File: src/rtl/cpu_control_fsm.sv
// ----------------------------------------------------------------------------
// cpu_control_fsm
// Multi-cycle control unit for the 16-bit CPU datapath. Sequences each
// instruction through FETCH / DECODE / EXEC / MEM / WB and drives the ALU
// control interface, datapath enables, mux selects and the memory handshake.
//
// Ports:
//   Clock, Reset        rising-edge clock, synchronous active-high reset
//   Opcode, Funct       instruction fields from IR (valid from DECODE on)
//   Zero                ALU zero flag, used only in BEQ EXEC
//   MemReady            memory access complete, used only in FETCH / MEM
//   ALUCtrl/BInvert/CIN ALU operation controls
//   ALUSrcA/ALUSrcB     ALU operand selects
//   PCWrite/PCSource    PC load enable and next-PC select
//   IRWrite             IR load enable
//   MemRead/MemWrite    memory requests, IorD selects the address source
//   RegWrite/RegDst/MemToReg  register file write controls
//   Illegal             one-cycle pulse in DECODE on an undefined opcode/funct
//
// Outputs are decoded from the state register and the latched op register;
// the only input-dependent terms are the MemReady/Zero qualified enables,
// the DECODE dispatch, and the reset override, as the handshake requires.
// ----------------------------------------------------------------------------
module cpu_control_fsm (
    input  logic       Clock,
    input  logic       Reset,
    input  logic [3:0] Opcode,
    input  logic [2:0] Funct,
    input  logic       Zero,
    input  logic       MemReady,
    output logic [2:0] ALUCtrl,
    output logic       BInvert,
    output logic       CIN,
    output logic       ALUSrcA,
    output logic [1:0] ALUSrcB,
    output logic       PCWrite,
    output logic [1:0] PCSource,
    output logic       IRWrite,
    output logic       MemRead,
    output logic       MemWrite,
    output logic       IorD,
    output logic       RegWrite,
    output logic       RegDst,
    output logic       MemToReg,
    output logic       Illegal
);

    localparam int unsigned OP_W = 4;
    localparam int unsigned FN_W = 3;

    localparam logic [OP_W-1:0] OP_RTYPE = 4'b0000;
    localparam logic [OP_W-1:0] OP_ADDI  = 4'b0100;
    localparam logic [OP_W-1:0] OP_LW    = 4'b0110;
    localparam logic [OP_W-1:0] OP_SW    = 4'b0111;
    localparam logic [OP_W-1:0] OP_BEQ   = 4'b1000;
    localparam logic [OP_W-1:0] OP_J     = 4'b1001;

    localparam logic [2:0] ALU_ADD = 3'b010;

    localparam logic [1:0] SRCB_REG   = 2'b00;
    localparam logic [1:0] SRCB_ONE   = 2'b01;
    localparam logic [1:0] SRCB_IMM   = 2'b10;

    localparam logic [1:0] PCSRC_ALU  = 2'b00;
    localparam logic [1:0] PCSRC_OUT  = 2'b01;
    localparam logic [1:0] PCSRC_JMP  = 2'b10;

    typedef enum logic [2:0] {
        S_FETCH  = 3'd0,
        S_DECODE = 3'd1,
        S_EXEC   = 3'd2,
        S_MEM    = 3'd3,
        S_WB     = 3'd4
    } state_e;

    state_e          state_q, state_d;
    logic [OP_W-1:0] op_q;
    logic [FN_W-1:0] funct_q;

    // Instruction legality of the live IR fields, evaluated in DECODE.
    function automatic logic is_legal(input logic [OP_W-1:0] op,
                                      input logic [FN_W-1:0] fn);
        logic ok;
        case (op)
            OP_RTYPE: ok = (fn <= 3'b101);
            OP_ADDI, OP_LW, OP_SW, OP_BEQ, OP_J: ok = 1'b1;
            default:  ok = 1'b0;
        endcase
        return ok;
    endfunction

    // R-type funct to {ALUCtrl, BInvert, CIN}; SUB/SLT use invert + carry-in.
    function automatic logic [4:0] rtype_alu(input logic [FN_W-1:0] fn);
        logic [4:0] c;
        case (fn)
            3'b000:  c = {3'b000, 1'b0, 1'b0};
            3'b001:  c = {3'b001, 1'b0, 1'b0};
            3'b010:  c = {3'b010, 1'b0, 1'b0};
            3'b011:  c = {3'b010, 1'b1, 1'b1};
            3'b100:  c = {3'b011, 1'b0, 1'b0};
            3'b101:  c = {3'b101, 1'b1, 1'b1};
            default: c = 5'b00000;
        endcase
        return c;
    endfunction

    // State and latched op register; the op is captured only on DECODE->EXEC.
    always_ff @(posedge Clock) begin
        if (Reset) begin
            state_q <= S_FETCH;
            op_q    <= '0;
            funct_q <= '0;
        end else begin
            state_q <= state_d;
            if (state_q == S_DECODE && state_d == S_EXEC) begin
                op_q    <= Opcode;
                funct_q <= Funct;
            end
        end
    end

    // Next-state and output decode.
    always_comb begin
        state_d  = S_FETCH;
        ALUCtrl  = 3'b000;
        BInvert  = 1'b0;
        CIN      = 1'b0;
        ALUSrcA  = 1'b0;
        ALUSrcB  = SRCB_REG;
        PCWrite  = 1'b0;
        PCSource = PCSRC_ALU;
        IRWrite  = 1'b0;
        MemRead  = 1'b0;
        MemWrite = 1'b0;
        IorD     = 1'b0;
        RegWrite = 1'b0;
        RegDst   = 1'b0;
        MemToReg = 1'b0;
        Illegal  = 1'b0;

        case (state_q)
            S_FETCH: begin
                MemRead  = 1'b1;
                ALUSrcB  = SRCB_ONE;
                ALUCtrl  = ALU_ADD;
                IRWrite  = MemReady;
                PCWrite  = MemReady;
                state_d  = MemReady ? S_DECODE : S_FETCH;
            end
            S_DECODE: begin
                // ALU precomputes PC + imm into ALUOut as the branch target.
                ALUSrcB = SRCB_IMM;
                ALUCtrl = ALU_ADD;
                if (!is_legal(Opcode, Funct)) begin
                    Illegal = 1'b1;
                    state_d = S_FETCH;
                end else if (Opcode == OP_J) begin
                    PCWrite  = 1'b1;
                    PCSource = PCSRC_JMP;
                    state_d  = S_FETCH;
                end else begin
                    state_d = S_EXEC;
                end
            end
            S_EXEC: begin
                ALUSrcA = 1'b1;
                case (op_q)
                    OP_RTYPE: begin
                        ALUSrcB                  = SRCB_REG;
                        {ALUCtrl, BInvert, CIN}  = rtype_alu(funct_q);
                        state_d                  = S_WB;
                    end
                    OP_ADDI: begin
                        ALUSrcB = SRCB_IMM;
                        ALUCtrl = ALU_ADD;
                        state_d = S_WB;
                    end
                    OP_LW, OP_SW: begin
                        ALUSrcB = SRCB_IMM;
                        ALUCtrl = ALU_ADD;
                        state_d = S_MEM;
                    end
                    OP_BEQ: begin
                        ALUSrcB  = SRCB_REG;
                        ALUCtrl  = ALU_ADD;
                        BInvert  = 1'b1;
                        CIN      = 1'b1;
                        PCSource = PCSRC_OUT;
                        PCWrite  = Zero;
                        state_d  = S_FETCH;
                    end
                    default: state_d = S_FETCH;
                endcase
            end
            S_MEM: begin
                IorD     = 1'b1;
                MemRead  = (op_q == OP_LW);
                MemWrite = (op_q == OP_SW);
                if (!MemReady) begin
                    state_d = S_MEM;
                end else begin
                    state_d = (op_q == OP_LW) ? S_WB : S_FETCH;
                end
            end
            S_WB: begin
                RegWrite = 1'b1;
                RegDst   = (op_q == OP_RTYPE);
                MemToReg = (op_q == OP_LW);
                state_d  = S_FETCH;
            end
            default: state_d = S_FETCH;
        endcase

        // Reset aborts any access in the same cycle.
        if (Reset) begin
            PCWrite  = 1'b0;
            IRWrite  = 1'b0;
            MemRead  = 1'b0;
            MemWrite = 1'b0;
            RegWrite = 1'b0;
            Illegal  = 1'b0;
        end
    end

endmodule

File: config.mk
export PLATFORM = asap7
export DESIGN_NAME = cpu_control_fsm
export DESIGN_NICKNAME = d
export VERILOG_FILES = /design/src/rtl/cpu_control_fsm.sv
export SDC_FILE = /design/constraint.sdc
export NUM_CORES = 1
export LEC_CHECK = 0
export BUFFER_PORTS_ARGS = -buffer_cell BUFx4_ASAP7_75t_R
export CORE_UTILIZATION = 45
export CORNER = TC
export CTS_CLUSTER_DIAMETER = 50
export CTS_CLUSTER_SIZE = 12
export DETAILED_ROUTE_END_ITERATION = 16
export MAX_ROUTING_LAYER = M5
export PLACE_DENSITY = 0.76
export SYNTH_ARGS = -nofsm -noshare
export SYNTH_HDL_FRONTEND = slang
export SYNTH_SLANG_ARGS = --single-unit
File: constraint.sdc
# times in ps, capacitances in fF
create_clock -name Clock -period 210 [get_ports Clock]
set_clock_uncertainty 10 [all_clocks]
set_input_delay 10.5 -clock Clock [delete_from_list [all_inputs] [get_ports Clock]]
set_output_delay 10.5 -clock Clock [all_outputs]
set_load 1 [all_outputs]
File: asap7_excerpts/config.mk
# Some lines of asap7/config.mk
# The design's config.mk overrides what is set with ?=.
export DONT_USE_CELLS          = *x1p*_ASAP7* *xp*_ASAP7*
export DONT_USE_CELLS          += SDF* ICG*
export PLACE_DENSITY ?= 0.60
export MIN_ROUTING_LAYER       ?= M2
export MIN_CLK_ROUTING_LAYER   ?= M4
export MAX_ROUTING_LAYER       ?= M7
File: asap7_excerpts/tech.lef
# Some lines of asap7/lef/asap7_tech_1x_201209.lef
LAYER M2
  TYPE ROUTING ;
  DIRECTION HORIZONTAL ;
  WIDTH 0.018 ;
  PITCH 0.045 0.036 ;
END M2
LAYER M3
  TYPE ROUTING ;
  DIRECTION VERTICAL ;
  PITCH 0.036 ;
  WIDTH 0.018 ;
END M3
LAYER M4
  TYPE ROUTING ;
  DIRECTION HORIZONTAL ;
  PITCH 0.048 ;
  WIDTH 0.024 ;
END M4
LAYER M5
  TYPE ROUTING ;
  DIRECTION VERTICAL ;
  PITCH 0.048 ;
  WIDTH 0.024 ;
END M5
LAYER M6
  TYPE ROUTING ;
  DIRECTION HORIZONTAL ;
  PITCH 0.064 ;
  WIDTH 0.032 ;
END M6
LAYER M7
  TYPE ROUTING ;
  DIRECTION VERTICAL ;
  PITCH 0.064 ;
  WIDTH 0.032 ;
  TYPE ROUTING ;
  DIRECTION VERTICAL ;
END M7
# Some lines of asap7/lef/asap7sc7p5t_28_R_1x_220121a.lef
SITE asap7sc7p5t
  CLASS CORE ;
  SIZE 0.054 BY 0.270 ;
END asap7sc7p5t
File: asap7_excerpts/setRC.tcl
# Some lines of asap7/setRC.tcl
# Resistance in kohm and capacitance in fF, per um of wire. Final timing uses extracted values instead.
set_layer_rc -layer M2 -resistance 4.62311E-02 -capacitance 1.84542E-01
set_layer_rc -layer M3 -resistance 3.63251E-02 -capacitance 1.53955E-01
set_layer_rc -layer M4 -resistance 2.03083E-02 -capacitance 1.89434E-01
set_layer_rc -layer M5 -resistance 1.93005E-02 -capacitance 1.71593E-01
set_layer_rc -layer M6 -resistance 1.18619E-02 -capacitance 1.76146E-01
set_layer_rc -layer M7 -resistance 1.25311E-02 -capacitance 1.47030E-01
set_wire_rc -signal -resistance 3.23151E-02 -capacitance 1.73323E-01
set_wire_rc -clock -resistance 5.13971E-02 -capacitance 1.44549E-01
File: asap7_excerpts/cells.lib
/* Excerpt of the cell library that the flow read, with its values unchanged. Cells: for some kinds
   of gate, the type with the most total area after synthesis of run 1. Some cells of the worst
   setup path after synthesis of run 1 are included. Delay tables are given for some arcs of that
   path, cut to the rows and columns near its slews and loads. Where several tables fit an arc's
   edges, the slowest sets its delay; tables that set no delay on this path are left out. Units and
   nominal conditions, the same in each file, are given once. Everything else is left out. */
/* asap7/lib/NLDM/asap7sc7p5t_AO_RVT_TT_nldm_211120.lib.gz */
library (asap7sc7p5t_AO_RVT_TT_nldm_211120) {
  delay_model : table_lookup;
  capacitive_load_unit (1,ff);
  leakage_power_unit : "1pW";
  time_unit : "1ps";
  voltage_unit : "1V";
  nom_temperature : 25;
  nom_voltage : 0.7;
  operating_conditions (PVT_0P7V_25C) {
    process : 1;
    temperature : 25;
    voltage : 0.7;
  }
  lu_table_template (delay_template_7x7_x1) {
    variable_1 : input_net_transition;
    variable_2 : total_output_net_capacitance;
  }
  cell (AO32x1_ASAP7_75t_R) {
    area : 0.11664;
    pin (Y) {
      direction : output;
      function : "(A1 * A2 * A3) + (B1 * B2)";
      max_capacitance : 46.08;
      timing () {
        related_pin : "A2";
        timing_sense : positive_unate;
        timing_type : combinational;
        when : "(A1 * A3 * B1 * !B2)";
        cell_rise (delay_template_7x7_x1) {
          index_1 ("10, 20");
          index_2 ("1.44, 2.88");
          values ( \
            "27.5423, 34.0322", \
            "29.9335, 36.4262" \
          );
        }
      }
    }
    pin (A1) {
      direction : input;
      capacitance : 0.502399;
    }
    pin (A2) {
      direction : input;
      capacitance : 0.416872;
    }
    pin (A3) {
      direction : input;
      capacitance : 0.465327;
    }
    pin (B1) {
      direction : input;
      capacitance : 0.443051;
    }
    pin (B2) {
      direction : input;
      capacitance : 0.401133;
    }
  }
}
/* asap7/lib/NLDM/asap7sc7p5t_INVBUF_RVT_TT_nldm_220122.lib.gz */
library (asap7sc7p5t_INVBUF_RVT_TT_nldm_211120) {
  lu_table_template (delay_template_7x7_x1) {
    variable_1 : input_net_transition;
    variable_2 : total_output_net_capacitance;
  }
  cell (BUFx3_ASAP7_75t_R) {
    area : 0.08748;
    pin (Y) {
      direction : output;
      function : "A";
      max_capacitance : 92.16;
      timing () {
        related_pin : "A";
        timing_sense : positive_unate;
        timing_type : combinational;
        cell_rise (delay_template_7x7_x1) {
          index_1 ("10, 20, 40");
          index_2 ("1.44, 2.88, 5.76");
          values ( \
            "17.108, 19.5031, 23.7218", \
            "20.3993, 22.7706, 26.961", \
            "25.6271, 28.069, 32.3295" \
          );
        }
      }
    }
    pin (A) {
      direction : input;
      capacitance : 0.62959;
    }
  }
}
/* asap7/lib/NLDM/asap7sc7p5t_OA_RVT_TT_nldm_211120.lib.gz */
library (asap7sc7p5t_OA_RVT_TT_nldm_211120) {
  cell (OA211x2_ASAP7_75t_R) {
    area : 0.11664;
    leakage_power () {
      value : 158.446;
    }
    pin (Y) {
      direction : output;
      function : "(A1 * B * C) + (A2 * B * C)";
      max_capacitance : 92.16;
    }
    pin (A1) {
      direction : input;
      capacitance : 0.488092;
    }
    pin (A2) {
      direction : input;
      capacitance : 0.516908;
    }
    pin (B) {
      direction : input;
      capacitance : 0.393812;
    }
    pin (C) {
      direction : input;
      capacitance : 0.404454;
    }
  }
}
/* asap7/lib/NLDM/asap7sc7p5t_SEQ_RVT_TT_nldm_220123.lib */
library (asap7sc7p5t_SEQ_RVT_TT_nldm_220123) {
  lu_table_template (delay_template_7x7) {
    variable_1 : input_net_transition;
    variable_2 : total_output_net_capacitance;
  }
  cell (DFFHQNx1_ASAP7_75t_R) {
    area : 0.2916;
    leakage_power () {
      value : 229.737;
    }
    pin (QN) {
      direction : output;
      function : "IQN";
      max_capacitance : 46.08;
      timing () {
        related_pin : "CLK";
        timing_sense : non_unate;
        timing_type : rising_edge;
        cell_fall (delay_template_7x7) {
          index_1 ("5, 10");
          index_2 ("2.88, 5.76");
          values ( \
            "58.9449, 71.3712", \
            "60.6831, 73.1098" \
          );
        }
      }
    }
    pin (CLK) {
      direction : input;
      capacitance : 0.474736;
    }
    pin (D) {
      direction : input;
      capacitance : 0.558822;
    }
    ff (IQN,IQNN) {
      clocked_on : "CLK";
      next_state : "!D";
    }
  }
}
/* asap7/lib/NLDM/asap7sc7p5t_SIMPLE_RVT_TT_nldm_211120.lib.gz */
library (asap7sc7p5t_SIMPLE_RVT_TT_nldm_211120) {
  lu_table_template (delay_template_7x7_x1) {
    variable_1 : input_net_transition;
    variable_2 : total_output_net_capacitance;
  }
  cell (AND3x1_ASAP7_75t_R) {
    area : 0.08748;
    leakage_power () {
      value : 100.76;
    }
    pin (Y) {
      direction : output;
      function : "(A * B * C)";
      max_capacitance : 46.08;
      timing () {
        related_pin : "B";
        timing_sense : positive_unate;
        timing_type : combinational;
        cell_rise (delay_template_7x7_x1) {
          index_1 ("20, 40, 80");
          index_2 ("0.72, 1.44, 2.88");
          values ( \
            "26.3619, 30.0796, 36.5231", \
            "30.2558, 34.1009, 40.6426", \
            "36.0929, 39.9638, 46.6283" \
          );
        }
      }
    }
    pin (A) {
      direction : input;
      capacitance : 0.589755;
    }
    pin (B) {
      direction : input;
      capacitance : 0.553015;
    }
    pin (C) {
      direction : input;
      capacitance : 0.55229;
    }
  }
}
The excerpt's cells in the synthesized netlist of run 1:

Instances and area
* DFFHQNx1: count 10, area of all instances 2.916 um^2
* AND3x1: count 15, area of all instances 1.312 um^2
* OA211x2: count 11, area of all instances 1.283 um^2
* AO32x1: count 3, area of all instances 0.350 um^2
* BUFx3: count 2, area of all instances 0.175 um^2
* types not in the excerpt (21): count 56, area of all instances 4.943 um^2
* total: count 97, area of all instances 10.979 um^2

Slew, load and delay along the worst setup path after synthesis of run 1:

Ideal clock, no wire load.

* path kind: reg2out
* clock arrival at the launching flip-flop: 0.0 ps

Arcs
* DFFHQNx1: arc CLK to QN, transitions rise to fall, slew at the input 0.0 ps, load capacitance 3.74 fF, cell delay 60.9 ps, arrival at the output 60.9 ps
* INVx1: arc A to Y, transitions fall to rise, slew at the input 40.4 ps, load capacitance 1.10 fF, cell delay 18.4 ps, arrival at the output 79.3 ps
* AND3x1: arc C to Y, transitions rise to rise, slew at the input 20.8 ps, load capacitance 0.63 fF, cell delay 25.7 ps, arrival at the output 105.0 ps
* BUFx3: arc A to Y, transitions rise to rise, slew at the input 13.0 ps, load capacitance 5.65 fF, cell delay 24.5 ps, arrival at the output 129.6 ps
* AND3x1: arc B to Y, transitions rise to rise, slew at the input 20.7 ps, load capacitance 1.39 fF, cell delay 30.0 ps, arrival at the output 159.5 ps
* AO32x1: arc A2 to Y, transitions rise to rise, slew at the input 19.0 ps, load capacitance 1.53 fF, cell delay 30.1 ps, arrival at the output 189.6 ps
* BUFx2: arc A to Y, transitions rise to rise, slew at the input 20.7 ps, load capacitance 1.00 fF, cell delay 21.4 ps, arrival at the output 211.0 ps

* arrival: 211.0 ps
* required time: 189.5 ps
* setup slack: -21.5 ps

==> reports/qor.yml, run 1 <==
status: "complete, but fails checks"
violations: "setup timing"
power.density_nw_per_um2: 8630
port_buffers: 29
rsz0062_at_grt: "true"
grt_pass1_vias: 1146
cts_root_buf: "BUFx2"
pwr-share-comb_pct: 37.1
drive_above_1_share_pct: 63.9
synth_area_um2: 11.0
drt_iter0_markers: 16
final_hold_viol_count: 0
hold_class: "input port to flip-flop"
finalPower_uw: 170
setup-violations-final: 29
worst_pin_slew_ps: 90.5
ys_ff_latch: 10
yosysWarnings: 1
tns_ps: -1173
yosysSeqAreaShare_pct: 26.6
start_util_pct: 49.2
grt_first_pass_wirelength_um: 492
placed_cell_area_um2: 15.8
cts_tree: "built"
avgRoutedWirePerCell_um: 1.83
place_hpwl_um: 205
layout.nets: 170
overflow: 0
critPathKind: "flip-flop to output pin"
finalCritPeriodShare_pct: 129
period_minus_slack_ps: 270
p_sw_uw: 49.1
holdWs_ps: 7.42
internal_power_uw: 121
ir_worst_vdd_mv: 3.85
syn-instance-count: 97
cp_num_buf_inv: 2
worstPathCellList: "BUFx3 -> NAND2x2 -> NOR2x1 -> AND5x1 -> OA31x2 -> BUFx6f"
std_cell_rows: 17
cts_num_sinks: 10
p_sw_share_pct: 28.9
diodes: 0
cts_made_buffers: 3
drc: 0
gr-usage-all-layers_pct: 9.97
grt_max_degree: 16
leakagePower_nw: 25.4
area_growth_pct: 79.0
cp-startpoint: "state_q[1]"
core_area_um2: 22.3
startpoint_type: "flip-flop"
maxCapViolations: 0
pwr-share-seq_pct: 37.1
htreeDepth: 1
slowest_stage: "DFFHQNx1"
clock_latency_ps: 40
ant_nets: 0
crit_required_ps: 190
ios: 30
dr.pass1.iters: 2
slew_headroom_pct: 71.7
clk_path_buf_depth: 2
pwr-share-clk_pct: 25.8
clk_pin_slew_ps: 22
r2r_start: "state_q[1]"
via_per_inst: 6.61
hp-start: "Reset"
drv_slew: 0
fmax_mhz: 3700
die_w_um: 6.94
fin_util_pct: 88.1
end_kind: "output pin"
avgSynthCellArea_um2: 0.113
max_stage_delay_ps: 62
finalInstanceArea_um2: 19.7
place.gp.congestion: 0.520
yosysUniqueCellTypes: 26
die_area_um2: 48.1
worstPathArrival_ps: 250
vias: 1270
die_h_um: 6.94
path_delay_family: "simple AND/OR/NAND/NOR gates"
synth_fp_nets: 108
routed_wl_um: 352
setup_slack_ps: -60.1
crit_fanout: 3
-- cells in the final DEF (no fill, tap or decap), drive strengths merged, types with 3 or more instances in the layout --
| master | instances |
|---|---|
| AO32 | 3 |
| DFFHQN | 10 |
| OR4 | 8 |
| AND2 | 5 |
| INV | 16 |
| AND3 | 15 |
| BUF | 68 |
| AND4 | 3 |
| OA211 | 11 |
-- final timing paths --
kind | end | slack (ps) | depth (start not counted)
max | PCWrite | -60 | 6
min | state_q[1] | 7 | 4
max reg2reg | op_q[3] | -32 | 6
min reg2reg | funct_q[1] | 77 | 2
-- per-stage QoR --
| step | setup WS [ps] | cells |
|---|---|---|
| 2_1_floorplan | -19.5 | 97 |
| 3_3_place_gp | -11.8 | 168 |
| 3_5_place_dp | -15.4 | 168 |
| 4_1_cts | -54.6 | 188 |
| 5_1_grt | -65.7 | 192 |
| 6_report | -60.1 | 192 |
-- layer usage --
layer  up-vias  GRT usage [%]  wire length, um
M1         474              -                -
M2         692           17.2              127
M3          88           15.9              185
M4          16           1.19               28
M5           0           2.78               10
M6           0              -                0
M7           -              -                0
-- Yosys cell counts --
cell type	n	area (um2)
INVx1	16	0.700
AND3x1	15	1.31
OA211x2	11	1.28
DFFHQNx1	10	2.92
OR4x1	8	0.816
AND2x2	5	0.437
BUFx2	5	0.365
AND4x1	3	0.306
AO32x1	3	0.350
AO21x1	2	0.175
AOI21x1	2	0.233
BUFx3	2	0.175
NOR2x1	2	0.175
AND5x1	1	0.117
AO22x1	1	0.131
AOI22x1	1	0.146
BUFx6f	1	0.146
NAND2x1	1	0.0875
NAND2x2	1	0.146
NOR3x1	1	0.160
OA21x2	1	0.102
OA22x2	1	0.146
OA31x2	1	0.219
OR2x2	1	0.0875
OR3x1	1	0.0875
XOR2x2	1	0.160
-- sequential cells by signal, summed over array words and instances, names as in the netlist --
name and count:
op_q 4, funct_q 3, state_q 3
-- area by class of cell --
cell class	count	area [um2]
fillers	83	2.65
repair buffers	64	7.00
well taps	34	0.991
inverters	16	0.744
flip-flops and latches	10	2.92
clock buffers	4	0.335
multi-input cells	64	7.67
-- kinds of logic (layout without fill, tap and decap cells) --
| family | after synthesis | in the layout | share of synthesized area, % |
|---|---|---|---|
| and+or+nand+nor | 39 | 40 | 34.0 |
| xor gates and xnor gates | 1 | 1 | 1.46 |
| AOI/OAI and AO/OA | 23 | 23 | 25.4 |
| buffers and inverters | 24 | 84 | 12.6 |
| DFF | 10 | 10 | 26.6 |
-- worst min-delay path, cell delays in order --
cell     delay (ps)
BUFx2            13
BUFx4            22
BUFx2            19
AOI21x1           8
-- power by group through the flow --
stage | Sequential (mW) | Combinational, mW | Clock [mW]
2_1_floorplan | 0.0652 | 0.0280 | 0
3_3_place_gp | 0.0649 | 0.0458 | 0
3_5_place_dp | 0.0649 | 0.0463 | 0
4_1_cts | 0.0627 | 0.0578 | 0.0428
5_1_grt | 0.0631 | 0.0650 | 0.0448
6_report | 0.0630 | 0.0629 | 0.0438
-- repair_timing --
action                     4_1_cts  5_1_grt
pin swaps                       16        8
hold buffers                     3        0
hold endpoints to repair         2        0
setup endpoints to repair       26       29
cloned                           0        1
setup buffers                   13        3
gates resized for setup         40        9
No activity file was read; power rests on OpenSTA's default activity.
==> run 2, diff against run 1 <==
Settings changed: CTS_BUF_LIST set to BUFx4_ASAP7_75t_R, HOLD_SLACK_MARGIN set to 12.0.
==> reports/qor.yml, run 2 (synthesis gave the netlist of run 1 again) <==
status: "complete, but fails checks"
violations: "setup timing"
cts_root_buf: "BUFx4"
placed_cell_area_um2: 15.8  # unchanged
port_buffers: 29  # unchanged
place_hpwl_um: 205  # unchanged
std_cell_rows: 17  # unchanged
leakagePower_nw: 24.7  # -2.6%
cp-startpoint: "state_q[1]"
largest_reg_flops: 4  # unchanged
tns_ps: -1190  # -16.8 ps
r2r_start: "state_q[1]"
multiInputGateArea_um2: 7.36  # -4.0%
clock_latency_ps: 48  # +8 ps
clk_path_buf_depth: 2  # unchanged
reg2reg_depth: 6  # unchanged
worstReg2RegEnd: "funct_q[0]"
clk_pin_slew_ps: 16  # -6 ps
finalNonFillerCells: 196  # +2.1%
grt_max_degree: 16  # unchanged
finalPower_uw: 173  # +1.8%
core_area_um2: 22.3  # unchanged
finalInstanceArea_um2: 19.5  # -0.59%
slew_headroom_pct: 72.1  # +0.37 points
start_util_pct: 49.2  # unchanged
grt_pass1_vias: 1116  # -2.6%
via_per_inst: 6.27  # -5.3%
startpoint_type: "flip-flop"
layout.nets: 174  # +2.4%
top_register: "op_q"
hold_depth: 3  # -1
cts_made_buffers: 3  # unchanged
hp-start: "Funct[2]"
max_stage_delay_ps: 59  # -3 ps
drv_slew: 0  # unchanged
die_h_um: 6.94  # unchanged
vias: 1228  # -3.3%
maxCapViolations: 0  # unchanged
crit_fanout: 3  # unchanged
fill_cells: 94  # +13%
gr-usage-all-layers_pct: 10.2  # +0.25 points
crit_required_ps: 190  # about the same
avgRoutedWirePerCell_um: 1.62  # -12%
worst_pin_slew_ps: 89.3  # -1.18 ps
min_to: "funct_q[2]"
fmax_mhz: 3630  # -2.1%
htreeDepth: 1  # unchanged
dr.pass1.iters: 2  # unchanged
critPathKind: "flip-flop to output pin"
slowest_stage: "DFFHQNx1"
reg2reg_slack_ps: -31  # about the same
hold_class: "input port to flip-flop"
drive_above_1_share_pct: 64.2  # +0.27 points
diodes: 0  # unchanged
drt_iter0_markers: 15  # -1
finalCritPeriodShare_pct: 131  # +2.7 points
grt_first_pass_wirelength_um: 498  # +1.2%
final-seq-area_um2: 2.92  # unchanged
worstPathArrival_ps: 255  # +6 ps
cts_num_sinks: 10  # unchanged
cts_tree: "built"
place_inst: 168  # unchanged
reg.largest.list: "op_q x4, funct_q x3, state_q x3"
wl_m4_um: 30  # +7.1%
final_hold_viol_count: 0  # unchanged
ir_worst_vdd_mv: 4.35  # +13%
path_delay_family: "simple AND/OR/NAND/NOR gates"
area_growth_pct: 78.0
layout_common_cells: "BUFx3 (25), BUFx4 (17), BUFx6f (16)"
die_area_um2: 48.1  # unchanged
overflow: 0  # unchanged
ios: 30  # unchanged
place_ws_ps: -15.4  # unchanged
layout_commonest_cell: "BUFx3"
drc: 0  # unchanged
cp_num_buf_inv: 2  # unchanged
end_kind: "output pin"
power.density_nw_per_um2: 8850  # +2.5%
place.gp.congestion: 0.520  # unchanged
drt-m2-wl_um: 114  # -10%
routed_wl_um: 318  # -9.7%
setup_slack_ps: -65.8  # -5.68 ps
period_minus_slack_ps: 276  # +5.68 ps
worstPathCellList: "BUFx3 -> NAND2x2 -> NOR2x1 -> AND5x1 -> OA31x2 -> BUFx6f"
wl_m3_um: 163  # -12%
ant_nets: 0  # unchanged
setup-violations-final: 28  # -3.4%
die_w_um: 6.94  # unchanged
rsz0062_at_grt: "true"
==> run 2: changes by cell type in the layout (fill, tap and decap cells not counted) <==
cell | previous run | this run
AND3x2 | 1 | 2
OR2x2 | 0 | 1
OR2x6 | 2 | 1
BUFx3 | 23 | 25
AND3x1 | 10 | 11
BUFx2 | 6 | 7
BUFx6f | 18 | 16
BUFx4f | 8 | 6
AND3x4 | 4 | 2
INVx2 | 3 | 4
BUFx4 | 13 | 17
==> run 2: worst max-delay path by stage <==
stage	end	slack (ps)	cells past startpoint
floorplan	CIN	-20	6
global placement	PCWrite	-12	6
detailed placement	PCWrite	-15	6
CTS	PCWrite	-61	6
global route	PCWrite	-70	6
finish	PCWrite	-66	6
==> run 2: metrics by stage <==
| step | hold WS [ps] | util (%) |
|---|---|---|
| CTS | 12.3 | 84.6 |
| floorplan | -4.79 | - |
| global route | 12.9 | 87.6 |
| detailed placement | 20.9 | 70.7 |
| global placement | 20.2 | 70.7 |
| finish | 12.6 | 87.6 |
==> run 2: what timing repair did <==
action	4_1_cts	5_1_grt
resized for setup	41	1
hold buffers	7	0
pin swaps	16	6
setup buffers	11	5
setup endpoints to repair	26	28
gates cloned	0	1
endpoints found under the hold margin	4	0
==> run 2: final cells by class <==
type / count / area share [%]
multi-input combinational: 64 / 37.7
timing repair buffer: 68 / 36.6
sequential: 10 / 14.9
tap: 34 / 5.07
inverter: 16 / 3.81
clock buffer: 3 / 1.57
clock inverter: 1 / 0.299
==> run 2: worst register-to-register path: stages, from the launching register on <==
cell and delay [ps]:
DFFHQNx1 59, BUFx3 26, NAND2x2 12, BUFx3 23, OR2x2 32, OR4x1 35, OA211x2 38
==> run 2: routing by layer <==
metal  track usage (%)  vias up  share of wire (%)
M7                   -        -                  0
M6                   -        0                  0
M5                2.69        0                3.1
M4                1.87       18                9.4
M3                15.9       91                 51
M2                17.7      637                 36
M1                   -      482                  -
==> run 2: report_power, final <==
| group | leakage (nW) | internal, mW | switching (mW) |
|---|---|---|---|
| clock | 0.409 | 0.0268 | 0.0202 |
| combinational | 22.1 | 0.0374 | 0.0255 |
| sequential | 2.22 | 0.0605 | 0.00234 |
